### src/rtl/mux_tree_pipelined_pkg.sv
`default_nettype none
// +--------------------------------------------------------------------+
// | mux_pkg : mode encodings and select-width helper for mux blocks    |
// | Rev 1.0                                                            |
// +--------------------------------------------------------------------+
package mux_pkg;

  localparam logic MUX_MODE_DIRECT = 1'b0;
  localparam logic MUX_MODE_RR     = 1'b1;

  // Select width for an n-way mux; never narrower than one bit.
  function automatic int sel_width(input int n);
    return (n > 1) ? $clog2(n) : 1;
  endfunction

endpackage
`default_nettype wire

### src/rtl/mux_tree_pipelined_if.sv
`default_nettype none
// +--------------------------------------------------------------------+
// | mux_tree_pipelined_if : valid/ready input and output beat bundle   |
// | Rev 1.0                                                            |
// +--------------------------------------------------------------------+
interface mux_tree_pipelined_if #(
  parameter int WIDTH = 8,
  parameter int N_CH  = 8
);
  localparam int SELW = mux_pkg::sel_width(N_CH);

  logic                  in_valid;
  logic                  in_ready;
  logic [N_CH*WIDTH-1:0] in_data;
  logic [SELW-1:0]       sel;
  logic                  mode;
  logic                  out_valid;
  logic                  out_ready;
  logic [WIDTH-1:0]      out_data;
  logic [SELW-1:0]       out_ch;

  modport master (
    output in_valid, in_data, sel, mode, out_ready,
    input  in_ready, out_valid, out_data, out_ch
  );

  modport slave (
    input  in_valid, in_data, sel, mode, out_ready,
    output in_ready, out_valid, out_data, out_ch
  );

endinterface
`default_nettype wire

### src/rtl/mux_tree_pipelined_mux_2by1_reg.sv
`default_nettype none
// +--------------------------------------------------------------------+
// | mux_2by1_reg : 2:1 mux with enabled output register                |
// | Rev 1.0                                                            |
// +--------------------------------------------------------------------+
module mux_2by1_reg #(
  parameter int WIDTH = 8
) (
  input  logic             clk,
  input  logic             rst_n,
  input  logic             en,
  input  logic             sel,
  input  logic [WIDTH-1:0] d0,
  input  logic [WIDTH-1:0] d1,
  output logic [WIDTH-1:0] q
);

  always_ff @(posedge clk or negedge rst_n) begin
    if (!rst_n) begin
      q <= '0;
    end else if (en) begin
      q <= sel ? d1 : d0;
    end
  end

endmodule
`default_nettype wire

### src/rtl/mux_tree_pipelined.sv
`default_nettype none
// +--------------------------------------------------------------------+
// | mux_tree_pipelined : N_CH:1 registered binary mux tree, valid/ready|
// | Rev 1.0                                                            |
// +--------------------------------------------------------------------+
module mux_tree_pipelined
  import mux_pkg::*;
#(
  parameter int WIDTH = 8,
  parameter int N_CH  = 8
) (
  input  logic                 clk,
  input  logic                 rst_n,
  mux_tree_pipelined_if.slave  bus
);

  localparam int LEVELS = sel_width(N_CH);
  localparam int SELW   = LEVELS;

  // Heap-ordered tree: node i has children 2i and 2i+1, leaves at N_CH..2*N_CH-1, root at 1.
  logic [WIDTH-1:0] w_node [1:2*N_CH-1];
  logic [SELW-1:0]  r_sel  [LEVELS];
  logic             r_vld  [LEVELS];
  logic [SELW-1:0]  r_rr_ptr;
  logic [SELW-1:0]  w_eff_sel;
  logic             w_stall;
  logic             w_en;
  logic             w_accept;

  assign w_stall      = bus.out_valid && !bus.out_ready;
  assign w_en         = !w_stall;
  assign w_accept     = bus.in_valid && !w_stall;
  assign bus.in_ready = !w_stall;
  assign w_eff_sel    = (bus.mode == MUX_MODE_RR) ? r_rr_ptr : bus.sel;

  generate
    for (genvar c = 0; c < N_CH; c++) begin : g_leaf
      assign w_node[N_CH+c] = bus.in_data[c*WIDTH +: WIDTH];
    end

    for (genvar k = 0; k < LEVELS; k++) begin : g_lvl
      localparam int BASE = N_CH >> (k + 1);
      logic w_bit;

      // Level 0 steers on the live select; deeper levels use the select carried with the beat.
      if (k == 0) begin : g_first
        assign w_bit = w_eff_sel[0];
      end else begin : g_rest
        assign w_bit = r_sel[k-1][k];
      end

      for (genvar j = 0; j < BASE; j++) begin : g_node
        mux_2by1_reg #(.WIDTH(WIDTH)) u_mux (
          .clk   (clk),
          .rst_n (rst_n),
          .en    (w_en),
          .sel   (w_bit),
          .d0    (w_node[2*(BASE+j)]),
          .d1    (w_node[2*(BASE+j)+1]),
          .q     (w_node[BASE+j])
        );
      end
    end
  endgenerate

  always_ff @(posedge clk or negedge rst_n) begin
    if (!rst_n) begin
      for (int k = 0; k < LEVELS; k++) begin
        r_vld[k] <= 1'b0;
        r_sel[k] <= '0;
      end
    end else if (w_en) begin
      r_vld[0] <= w_accept;
      r_sel[0] <= w_eff_sel;
      for (int k = 1; k < LEVELS; k++) begin
        r_vld[k] <= r_vld[k-1];
        r_sel[k] <= r_sel[k-1];
      end
    end
  end

  // N_CH is a power of two, so the natural counter overflow is the wrap to 0.
  always_ff @(posedge clk or negedge rst_n) begin
    if (!rst_n) begin
      r_rr_ptr <= '0;
    end else if (w_accept && (bus.mode == MUX_MODE_RR)) begin
      r_rr_ptr <= r_rr_ptr + 1'b1;
    end
  end

  assign bus.out_valid = r_vld[LEVELS-1];
  assign bus.out_ch    = r_sel[LEVELS-1];
  assign bus.out_data  = w_node[1];

endmodule
`default_nettype wire

### src/flat_wrapper.sv
// flat-port wrapper written by rule: the top's interface ports become plain ports
module mux_tree_pipelined_flat import mux_pkg::*;
#(
  parameter int WIDTH = 8,
  parameter int N_CH  = 8
)
  (clk, rst_n, bus_in_valid, bus_in_data, bus_sel, bus_mode, bus_out_ready, bus_in_ready, bus_out_valid, bus_out_data, bus_out_ch);
  mux_tree_pipelined_if #(.WIDTH(WIDTH), .N_CH(N_CH)) bus_i ();
  input  logic clk;
  input  logic rst_n;
  input wire logic [$bits(bus_i.in_valid)-1:0] bus_in_valid;
  input wire logic [$bits(bus_i.in_data)-1:0] bus_in_data;
  input wire logic [$bits(bus_i.sel)-1:0] bus_sel;
  input wire logic [$bits(bus_i.mode)-1:0] bus_mode;
  input wire logic [$bits(bus_i.out_ready)-1:0] bus_out_ready;
  output wire logic [$bits(bus_i.in_ready)-1:0] bus_in_ready;
  output wire logic [$bits(bus_i.out_valid)-1:0] bus_out_valid;
  output wire logic [$bits(bus_i.out_data)-1:0] bus_out_data;
  output wire logic [$bits(bus_i.out_ch)-1:0] bus_out_ch;
  assign bus_i.in_valid = bus_in_valid;
  assign bus_i.in_data = bus_in_data;
  assign bus_i.sel = bus_sel;
  assign bus_i.mode = bus_mode;
  assign bus_i.out_ready = bus_out_ready;
  assign bus_in_ready = bus_i.in_ready;
  assign bus_out_valid = bus_i.out_valid;
  assign bus_out_data = bus_i.out_data;
  assign bus_out_ch = bus_i.out_ch;
  mux_tree_pipelined #(.WIDTH(WIDTH), .N_CH(N_CH)) u_core (.clk(clk), .rst_n(rst_n), .bus(bus_i));
endmodule
### config.mk
export PLATFORM = asap7
export DESIGN_NAME = mux_tree_pipelined_flat
export DESIGN_NICKNAME = d
export VERILOG_FILES = /design/src/rtl/mux_tree_pipelined_pkg.sv /design/src/rtl/mux_tree_pipelined_if.sv /design/src/rtl/mux_tree_pipelined_mux_2by1_reg.sv /design/src/rtl/mux_tree_pipelined.sv /design/src/flat_wrapper.sv
export SDC_FILE = /design/constraint.sdc
export NUM_CORES = 1
export LEC_CHECK = 0
export BUFFER_PORTS_ARGS = -buffer_cell BUFx2_ASAP7_75t_R
export CAP_MARGIN = 10
export CORE_ASPECT_RATIO = 0.9
export CORE_MARGIN = 1
export CORE_UTILIZATION = 52
export CORNER = BC
export CTS_CLUSTER_SIZE = 20
export DETAILED_ROUTE_END_ITERATION = 12
export PLACE_DENSITY = 0.77
export SYNTH_ARGS = -nofsm -noshare
export SYNTH_HDL_FRONTEND = slang
export SYNTH_SLANG_ARGS = --single-unit
### constraint.sdc
# times in ps, capacitances in fF
create_clock -name clk -period 180 [get_ports clk]
set_input_delay 36 -clock clk [delete_from_list [all_inputs] [get_ports clk]]
set_output_delay 36 -clock clk [all_outputs]
set_load 0.5 [all_outputs]
[After elaboration in Yosys (flattened, before gate mapping)]
Cells that the tools add are included.
Word-level totals
  register bits: 71
  word-level logic and storage cells: 28
  output and inout port bits: 13
  input port bits: 72
Operators by class
  add/sub/neg operators: 1
  muxes and demuxes: 8
  reduce and logical (&&, ||, !) cells: 5
Operator list (count)
  $mux 8: 7
  $add 3x1->3 const B: 1
  $logic_and 1x1->1: 3
  $mux 3: 1
  $logic_not 1->1: 2

[Longest topological paths before layout]
Gate-level depths: netlist of the first run.
  depth in word-level cells: 5
  mapped depth: 6
  depth with buffers taken out: 5

[Modules after synthesis]
Synthesis of the first run repeated with hierarchy kept, for this count alone.
Second synthesis, totals
  cells, all modules: 432
  area total of the unflattened synthesis: 57.678 um2
By module, submodules not included
  mux_2by1_reg: sequential area each 3.033 um2, instances 7, cells an instance 52, area each 6.678 um2
  mux_tree_pipelined: sequential area each 5.686 um2, instances 1, cells an instance 68, area each 10.935 um2

[Worst setup path before layout of the first run]
Ideal clock, no wire load.
  path kind: register -> register
  from: register u_core.r_vld, in the netlist u_core.bus.out_valid
  to: register u_core.r_rr_ptr[0]
  path buffers: 2
  slack: 27.7 ps
  cell stages (with the launch flop): 7
  required time: 164.7 ps
  clock period less this slack: 152.3 ps
  setup time: 15.3 ps
  arrival: 137.0 ps
  cells stage by stage: DFFASRHQNx1 -> NOR2x2 -> INVx3 -> BUFx12f -> BUFx6f -> AND3x1 -> XNOR2x1
Between the ends
  word-level cells in the longest chain between the ends: 4
Ends and longest elaborated chain
  start, declared: line mux_tree_pipelined.sv:23  | logic r_vld [LEVELS];
  start signal, assigned by index: line mux_tree_pipelined.sv:76  | r_vld[k] <= r_vld[k-1];
  $logic_and 1x1->1: line mux_tree_pipelined.sv:30  | assign w_stall = bus.out_valid && !bus.out_ready;
  $logic_not 1->1
  $logic_and 1x1->1: line mux_tree_pipelined.sv:32  | assign w_accept = bus.in_valid && !w_stall;
  $logic_and 1x1->1: line mux_tree_pipelined.sv:86  | end else if (w_accept && (bus.mode == MUX_MODE_RR)) begin
  end signal, assigned: line mux_tree_pipelined.sv:87  | r_rr_ptr <= r_rr_ptr + 1'b1;
  end, declared: line mux_tree_pipelined.sv:24  | logic [SELW-1:0] r_rr_ptr;
No other way between the ends.
A chain may end at the register's enable or synchronous reset.

[Final worst setup path of the first run]
  from: register u_core.r_vld, in the netlist u_core.bus.out_valid
  to: register u_core.g_lvl[0].g_node[3].u_mux.q[0]
Between the ends
  word-level cells in the longest chain between the ends: 1
Ends and longest elaborated chain
  $logic_and 1x1->1: line mux_tree_pipelined.sv:30
  end signal, assigned: line mux_tree_pipelined_mux_2by1_reg.sv:22  | q <= sel ? d1 : d0;
  end, declared: line mux_tree_pipelined_mux_2by1_reg.sv:15  | output logic [WIDTH-1:0] q
No other way between the ends.

==> impl_results.md, run 1 <==
* Top cells by area, synth: DFFASRHQNx1, AO221x2, AND4x1
* Starting Density at between 50% and 60%
* Worst Setup End Kind: register
* Area growth syn-to-layout at 22.36%
* Slowest stage cell on the critical path: DFFASRHQNx1
* H-tree depth at 3
* Worst Slack Setup Final at 0.2643 ps
* Die Height at between 10 and 15 um
* R2R cell count at 6
* Pre-CTS setup slack at 3.004 ps
* Clock power frac at 17.0%
* Crit path kind: register to register
* Design Area, Final at slightly below 70 sq um
* Hold Path Depth at 2
* Clk sinks at between 70 and 80
* First-pass GRT wire length at 1674 um
* Seq pwr share at 41.4%
* Crit-path cells: NOR2x2, INVx3, BUFx3, BUFx12f, AND4x1, AO221x2
* Worst Setup Start Kind: register
* Port bufs at 84
* Slew headroom at 73.50%
* DR iter-0 viols at 172
* Setup Skew at around 3.1 ps
* Commonest non-fill, non-tap cell in the layout: BUFx2
* Routed wire per std cell at ~1.7 um
* Min Tclk post-route at around 180 ps
* Vias in the first global route at around 3600
* Internal at 1.700 mW
* Rows at 35
* Final Setup Violations at 0
* Number of fill cells in the layout at approximately 540
* Total number of vias at 3911
* Yosys top cell by area: DFFASRHQNx1
* Max Cap Viol at 0
* Total gr overflow at 0
* Max Fclk at ~5600 MHz
* Detailed Route WL at 1027 um
* Peak supply drop at about 14 mV
* Mapped Area at between 50 and 60 sq um
* Post-Syn Instances at around 380
* Setup TNS at 0 ps
* Total Routing Usage GR at under 10%
* Syn. warnings at 1
* Die Wd at about 13 um
* WP buf/inv at 3
* First-pass DRT Iterations at 4
* Commonest cells after routing, fill and taps aside: BUFx2, DFFASRHQNx1, TIEHIx1
* Drc violations at 0
* Hold Fails Final Rpt at 0
* CP top delay family: flip-flops
* Slew Limit Fails at 0
* #FFs+latches synth at 71
* LEAKAGE at about 32 nW
* CP max stage delay at about 50 ps
* Worst-case clock buffer depth at 2
* Power share of the combinational group at between 40% and 50%
* CTS clk-pin slew, worst paths at approximately 18 ps
* RePlAce Congestion at 0.5278
* Largest net degree at the start of global routing at between 60 and 70
* Placed cell areas at ~65 sq um
* Boundary Pins at 85
* Stages on worst setup path at 6
* Post-synth top area share at between 40% and 50%
* Vias/cell at between 6 and 7
* Final #Nets at 596
* NetSw at 831.3 uW
* Layout Utilization at 66.14%
* Unique masters post-synth at 25
* HP Class: input port to register
* Sw Ratio at 32.85%
* Max Fanout on Critical Path at between 40 and 50
* Status: completed
* Worst-Skew Late Latency at roughly 47 ps
* Die area at about 150 sq um
* Clk root buf: BUFx4
* Sequential area share after synthesis at between 40% and 50%
* Antenna-violating nets left at 0
* Number of inserted diodes at 0
* CTS buffer count at 9
* RSZ-0062 raised after global routing: true
* Layout cell share with drive strength beyond 1 at about 43%
* Dpl cells at around 580
* Post-Syn Area per Cell at between 0.1 and 0.15 sq um
* CP Data Required Time at about 210 ps
* HPWL Detailed at about 750 um
* Core area at around 100 sq um
* Fin crit share at between 90 and 100%
* Non-Filler Instances at roughly 600
* CTS tree: done
* Pwr Density at 37490 mW/mm^2
* Arr. time, crit path at around 210 ps
* Worst-margin pin slew at 84.80 ps
-- cells by family after synthesis --
logic type	share of synthesized area, %
AO/OA/AOI/OAI	20.82
flip-flops	48.78
XOR/XNOR	0.8985
other	0.07928
AND/OR/NAND/NOR	18.26
buffers and inverters	11.15
-- sequential cells by signal, indices dropped and copies added (netlist names) --
| signal | cells |
|---|---|
| u_core.r_sel | 4 |
| u_core.r_rr_ptr | 3 |
| u_core.bus.out_valid | 1 |
| u_core.g_lvl.g_node.u_mux.q | 56 |
| u_core.g_lvl.w_bit | 2 |
| u_core.bus.out_ch | 3 |
| u_core.r_vld | 2 |
-- routing by layer --
metal / track usage, % / wire, um / vias to the layer above
M1: - / - / 1503
M2: 20.76 / 383 / 2086
M3: 14.53 / 463 / 265
M4: 3.301 / 119 / 57
M5: 4.245 / 61 / 0
M6: 0 / 0 / 0
M7: 0 / 0 / -
-- power by group through the flow --
stage	combinational, mW	sequential, mW	clock, mW
6_report	1.05	1.05	0.429
2_1_floorplan	0.897	1.05	0
5_1_grt	1.11	1.06	0.451
3_5_place_dp	1.02	1.07	0
4_1_cts	1.03	1.05	0.431
3_3_place_gp	1.01	1.06	0
-- metrics by stage --
stage	power (mW)	hold WS (ps)
2_1_floorplan	1.942	19.10
3_3_place_gp	2.069	36.11
3_5_place_dp	2.084	36.85
4_1_cts	2.512	2.550
5_1_grt	2.621	1.385
6_report	2.531	3.730
-- final cells by class --
class / instances / area, sq um / share of cell area (%)
sequential: 71 / 26.91 / 39.87
multi-input combinational: 204 / 22.21 / 32.89
clock buffer: 12 / 1.458 / 2.160
tie: 71 / 3.106 / 4.600
clock inverter: 4 / 0.3208 / 0.4752
inverter: 64 / 2.858 / 4.233
timing repair buffer: 103 / 8.602 / 12.74
tap: 70 / 2.041 / 3.024
-- cells in the mapped netlist, drive strengths merged --
cell type	number
TIEHI	1
INV	64
DFFASRHQN	71
XNOR2	3
NAND2	34
OA21	4
NOR2	2
BUF	36
AND4	33
AOI21	6
AND3	1
OA211	26
AO221	32
AND2	37
AO21	25
-- repair_timing --
action	CTS	global route
gates cloned	0	1
pin swaps	1	3
hold buffers	1	0
endpoints found under the hold margin	1	0
endpoints found under the setup margin	1	33
resized for setup	3	4
setup buffers	3	3
-- worst paths after layout --
kind	start	slack, ps	endpoint
max in group asynchronous	rst_n	112	u_core.g_lvl[1].g_node[1].u_mux.q[5]
min in group asynchronous	rst_n	11	u_core.r_rr_ptr[1]
setup / recovery	u_core.bus.out_valid	0.3	u_core.g_lvl[0].g_node[3].u_mux.q[0]
setup reg to reg	u_core.bus.out_valid	0.3	u_core.g_lvl[0].g_node[3].u_mux.q[0]
hold / removal	bus_in_valid	4	u_core.r_vld[2]
hold reg to reg	u_core.r_vld[1]	34	u_core.bus.out_valid
Power figures use the tool's default switching activity.
==> inputs of run 2 (changes only) <==
CORE_UTILIZATION = 29   (was 52)
HOLD_SLACK_MARGIN = 6.0   (was unset)
PLACE_DENSITY = unset   (was 0.77)
clock period = 233 ps   (was 180 ps; I/O delays follow)
==> impl_results.md, run 2 (synthesis gave the netlist of run 1 again) <==
* Status: completed
* CTS buffer count at 9 (unchanged)
* M4 WL post-DR at 90 um (-24%)
* Core area at 187.6 sq um (+84%)
* HPWL Detailed at 827.2 um (+10%)
* Max reg flops at 56 (unchanged)
* Boundary Pins at 85 (unchanged)
* Layout Utilization at 35.59% (-31 points)
* Die Wd at 16.54 um (+29%)
* Clk sinks at 71 (unchanged)
* CTS clk-pin slew, worst paths at 18 ps (about the same)
* Port bufs at 84 (unchanged)
* Internal reg-to-reg setup slack at 43 ps (+42 ps)
* CTS tree: done
* Routed wire per std cell at 1.841 um (+7.4%)
* H-tree depth at 3 (unchanged)
* Worst-margin pin slew at 144.2 ps (+59.39 ps)
* Largest reg by FF count: u_core.g_lvl.g_node.u_mux.q
* Fin crit share at between 80% and 90%
* Setup crit end: bus_in_ready
* Rows at 48 (+37%)
* Pwr Density at 28990 mW/mm^2 (-23%)
* CTS Hold Buffers Added at 0 (-1)
* Peak supply drop at 5.456 mV (-60%)
* RePlAce Congestion at 0.5549 (+5.1%)
* Worst-case clock buffer depth at 2 (unchanged)
* Post-CTS Resized at 0 (-3)
* LEAKAGE at 30.33 nW (-5.1%)
* Layout cell share with drive strength beyond 1 at 42.20% (-1.1 points)
* R2R cell count at 3 (-3)
* Max Fclk at 4776 MHz
* Largest net degree at the start of global routing at 65 (unchanged)
* DR iter-0 viols at 159 (-7.6%)
* Dpl cells at 599 (+4.2%)
* HP Class: input port to async pin
* First-pass GRT wire length at 1816 um (+8.5%)
* Area growth syn-to-layout at 20.98%
* Min Tclk post-route at 209.4 ps
* Number of inserted diodes at 0 (unchanged)
* Worst setup path startpoint: u_core.bus.out_valid
* Placed cell areas at 64.91 sq um (+0.36%)
* Arr. time, crit path at 163 ps (-50 ps)
* Design Area, Final at 66.75 sq um (-1.1%)
* Number of fill cells in the layout at 943 (+76%)
* Largest regs: u_core.g_lvl.g_node.u_mux.q (56), u_core.r_sel (4)
* Commonest non-fill, non-tap cell in the layout: BUFx2
* Final Setup Violations at 0 (unchanged)
* Pre-CTS setup slack at 43.79 ps (+40.79 ps)
* Max Fanout on Critical Path at 31 (-30%)
* Reg-to-Reg Start: u_core.bus.out_valid
* Vias/cell at 6.296 (-3.6%)
* Slew headroom at 54.94% (-19 points)
* Final Power at 1.935 mW (-24%)
* Slew Limit Fails at 0 (unchanged)
* Drc violations at 0 (unchanged)
* Worst Setup Start Kind: register
* Die area at 249.5 sq um (+65%)
* Wl on M2 at 479 um (+25%)
* Reg2reg end: u_core.g_lvl[0].g_node[1].u_mux.q[7]
* Starting Density at 29.42% (-25 points)
* RSZ-0062 raised after global routing: false
* Clk root buf: BUFx4
* Commonest cells after routing, fill and taps aside: BUFx2, DFFASRHQNx1, TIEHIx1
* Final hold slack at 8.676 ps (+4.947 ps)
* Setup Skew at 3.404 ps (+0.2816 ps)
* Total Routing Usage GR at 5.637% (-2.9 points)
* Non-Filler Instances at 615 (+2.7%)
* Worst Slack Setup Final at 23.64 ps (+23.38 ps)
* CP Data Required Time at 186 ps (-26 ps)
* Total number of vias at 3872 (-1.0%)
* Die Height at 15.08 um (+28%)
* Hold Fails Final Rpt at 0 (unchanged)
* First-pass DRT Iterations at 4 (unchanged)
* Total gr overflow at 0 (unchanged)
* Detailed Route WL at 1132 um (+10%)
* Final #Nets at 586 (-1.7%)
* Setup TNS at 0 ps (unchanged)
* Crit path kind: register to primary output
* Max Cap Viol at 0 (unchanged)
* Postcts setup bufs at 0 (-3)
* Antenna-violating nets left at 0 (unchanged)
* Worst Setup End Kind: primary output
* Vias in the first global route at 3693 (+1.9%)
* M3 Wirelength at 514 um (+11%)
* Worst-Skew Late Latency at 48 ps (about the same)
## run 2: changes by cell type in the layout (fill, tap and decap cells not counted), sizes merged
cell   delta
BUF      -10
INV       +1
NAND2     -1
## run 2: cell type report
type / instances / area (sq um) / area share (%)
clock buffers: 11 / 1.385 / 2.075
tie cells: 71 / 3.106 / 4.653
clock inverters: 5 / 0.4520 / 0.6772
inverters: 64 / 2.858 / 4.281
well taps: 96 / 2.799 / 4.194
flip-flops and latches: 71 / 26.91 / 40.32
repair buffers: 94 / 7.173 / 10.75
multi-input cells: 203 / 22.06 / 33.05
## run 2: per-layer routing
metal | part of all wire, % | global-route usage, %
M3 | 45 | 10.36
M6 | 0 | 0
M7 | 0 | 0
M2 | 42 | 13.11
M4 | 8.0 | 2.233
M5 | 4.2 | 2.026
## run 2: where the power goes
| part | switching, mW | leakage [nW] | internal [mW] |
|---|---|---|---|
| clock | 0.179 | 1.48 | 0.164 |
| combinational | 0.355 | 20.5 | 0.415 |
| sequential | 0.114 | 8.32 | 0.708 |
| total | 0.648 | 30.3 | 1.29 |
## run 2: worst min-delay path by stage
stage                                 to  slack, ps  cells after the start
finish              u_core.bus.out_ch[1]          9                      1
global route        u_core.bus.out_ch[1]          7                      1
CTS                 u_core.bus.out_ch[0]          8                      1
detailed placement  u_core.bus.out_valid         37                      1
global placement    u_core.bus.out_valid         36                      1
floorplan           u_core.bus.out_ch[0]         30                      0
## run 2: worst max-delay path, cell delays in order, from the launching register on
cell and delay, ps:
DFFASRHQNx1 50, NOR2x2 14, INVx3 25, BUFx2 22
==> inputs of run 3 (changes only) <==
CORE_ASPECT_RATIO = 0.75   (was 0.9)
CORE_MARGIN = 1.2   (was 1)
==> impl_results.md, run 3 (synthesis gave the netlist of run 1 again) <==
* Rows at 43 (-10%)
* Boundary Pins at 85 (unchanged)
* Pre-CTS setup slack at 44.84 ps (+1.045 ps)
* Fin crit share at 87.95% (-1.9 points)
* Layout cell share with drive strength beyond 1 at 42.31% (+0.11 points)
* First-pass DRT Iterations at 4 (unchanged)
* Power share of the combinational group at 40.6% (+0.8 points)
* CP Data Required Time at 186 ps (about the same)
* Core area at 184.3 sq um (-1.7%)
* M3 Wirelength at 482 um (-6.2%)
* Clk root buf: BUFx4
* Number of fill cells in the layout at 910 (-3.5%)
* Worst Setup Start Kind: register
* Arr. time, crit path at 158 ps (-4 ps)
* M4 WL post-DR at 123 um (+37%)
* CTS clk-pin slew, worst paths at 16 ps (-2 ps)
* Top Layer Used: M5
* Seq pwr share at 43.3% (+0.8 points)
* Largest regs: u_core.g_lvl.g_node.u_mux.q (56), u_core.r_sel (4)
* RePlAce Congestion at 0.5254 (-5.3%)
* Commonest non-fill, non-tap cell in the layout: BUFx2
* Antenna-violating nets left at 0 (unchanged)
* Area growth syn-to-layout at 20.22%
* H-tree depth at 3 (unchanged)
* Detailed Route WL at 1147 um (+1.3%)
* Setup TNS at 0 ps (unchanged)
* Wl on M2 at 486 um (+1.5%)
* Clock power frac at 16.1% (-1.6 points)
* RSZ-0062 raised after global routing: false
* Worst-margin pin slew at 123.3 ps (-20.90 ps)
* Total gr overflow at 0 (unchanged)
* Worst Setup End Kind: primary output
* Worst Slack Setup Final at 28.08 ps (+4.443 ps)
* Min Tclk post-route at 204.9 ps (-4.443 ps)
* Slew Limit Fails at 0 (unchanged)
* Drc violations at 0 (unchanged)
* CP top delay family: flip-flops
* Max Fclk at 4880 MHz (+2.2%)
* Setup Skew at 2.607 ps (-0.7964 ps)
* Routed wire per std cell at 1.893 um (+2.8%)
* Slew headroom at 61.47% (+6.5 points)
* WP buf/inv at 2 (unchanged)
* Commonest cells after routing, fill and taps aside: BUFx2, DFFASRHQNx1, TIEHIx1
* Final Setup Violations at 0 (unchanged)
* Port bufs at 84 (unchanged)
* Number of inserted diodes at 0 (unchanged)
* Worst-case clock buffer depth at 2 (unchanged)
* Starting Density at 29.93% (+0.52 points)
* Vias/cell at 6.419 (+2.0%)
* Max reg flops at 56 (unchanged)
* Largest reg by FF count: u_core.g_lvl.g_node.u_mux.q
* Slowest stage cell on the critical path: DFFASRHQNx1
* Die Height at 14.35 um (-4.9%)
* Die area at 262.9 sq um (+5.4%)
* Pwr Density at 28710 mW/mm^2 (-0.98%)
* DR iter-0 viols at 130 (-18%)
* Sw Ratio at 32.63% (-0.86 points)
* Largest net degree at the start of global routing at 65 (unchanged)
* Crit path kind: register to primary output
* First-pass GRT wire length at 1859 um (+2.4%)
* HP Class: input port to register
* Peak supply drop at 6.706 mV (+23%)
* Total number of vias at 3890 (+0.46%)
* Die Wd at 18.33 um (+11%)
* Status: completed
* Clk sinks at 71 (unchanged)
* Internal at 1.283 mW (-0.32%)
* NetSw at 621.3 uW (-4.1%)
* CTS buffer count at 9 (unchanged)
* Max Fanout on Critical Path at 24 (-23%)
* Vias in the first global route at 3693 (unchanged)
* LEAKAGE at 30.11 nW (-0.72%)
* Total Routing Usage GR at 5.391% (-0.25 points)
* HPWL Detailed at 846.6 um (+2.3%)
* Hold Fails Final Rpt at 0 (unchanged)
* Max Cap Viol at 0 (unchanged)
* CTS tree: done
* Worst-Skew Late Latency at 46 ps (-2 ps)
* Crit-path cells: NOR2x2, INVx3, BUFx2
* CP max stage delay at 49 ps (about the same)
* Final #Nets at 587 (+0.17%)
-- run 3: cell type report --
class	count	area (sq um)	area share (%)
inverter	64	2.858	4.309
sequential	71	26.91	40.58
multi-input combinational	203	22.06	33.26
tap	86	2.508	3.781
clock buffer	16	1.633	2.462
timing repair buffer	95	7.246	10.93
tie	71	3.106	4.682
-- run 3: what timing repair did --
item,in CTS,in global routing
gates resized for setup,0,0
hold endpoints to repair,3,0
setup buffers,0,0
hold buffers,1,0
-- run 3: power groups by stage --
stage / Combinational, mW / Clock (mW) / Sequential, mW
after floorplan: 0.693 / 0 / 0.808
after global placement: 0.774 / 0 / 0.835
after detailed placement: 0.779 / 0 / 0.837
after CTS: 0.782 / 0.311 / 0.825
after global routing: 0.823 / 0.326 / 0.835
final: 0.773 / 0.307 / 0.824
-- run 3: metal layers --
| metal | global-route usage, % | vias to the layer above |
|---|---|---|
| M7 | 0 | - |
| M4 | 1.857 | 52 |
| M1 | - | 1484 |
| M3 | 9.087 | 255 |
| M5 | 2.200 | 0 |
| M6 | 0 | 0 |
| M2 | 13.54 | 2099 |
-- run 3: per-stage QoR --
stage | hold slack, ps | util, % | total power [mW] | instances | cell area (sq um)
after detailed placement | 36.97 | 35.06 | 1.616 | 589 | 64.62
after global placement | 36.28 | 35.06 | 1.609 | 589 | 64.62
after CTS | 13.94 | 35.98 | 1.918 | 606 | 66.32
after floorplan | 29.70 | - | 1.501 | 445 | 58.23
after global routing | 12.68 | 35.98 | 1.984 | 606 | 66.32
final | 15.05 | 35.98 | 1.904 | 606 | 66.32
-- run 3: final timing paths --
kind,endpoint,cells after the start,start,slack [ps]
max reg2reg,u_core.g_lvl[0].g_node[3].u_mux.q[6],3,u_core.bus.out_valid,49
max in group asynchronous,u_core.g_lvl[0].g_node[3].u_mux.q[1],3,rst_n,150
min,u_core.r_vld[2],2,bus_in_valid,15
min in group asynchronous,u_core.bus.out_ch[1],2,rst_n,17
min reg2reg,u_core.bus.out_valid,1,u_core.r_vld[1],37
max,bus_in_ready,3,u_core.bus.out_valid,28
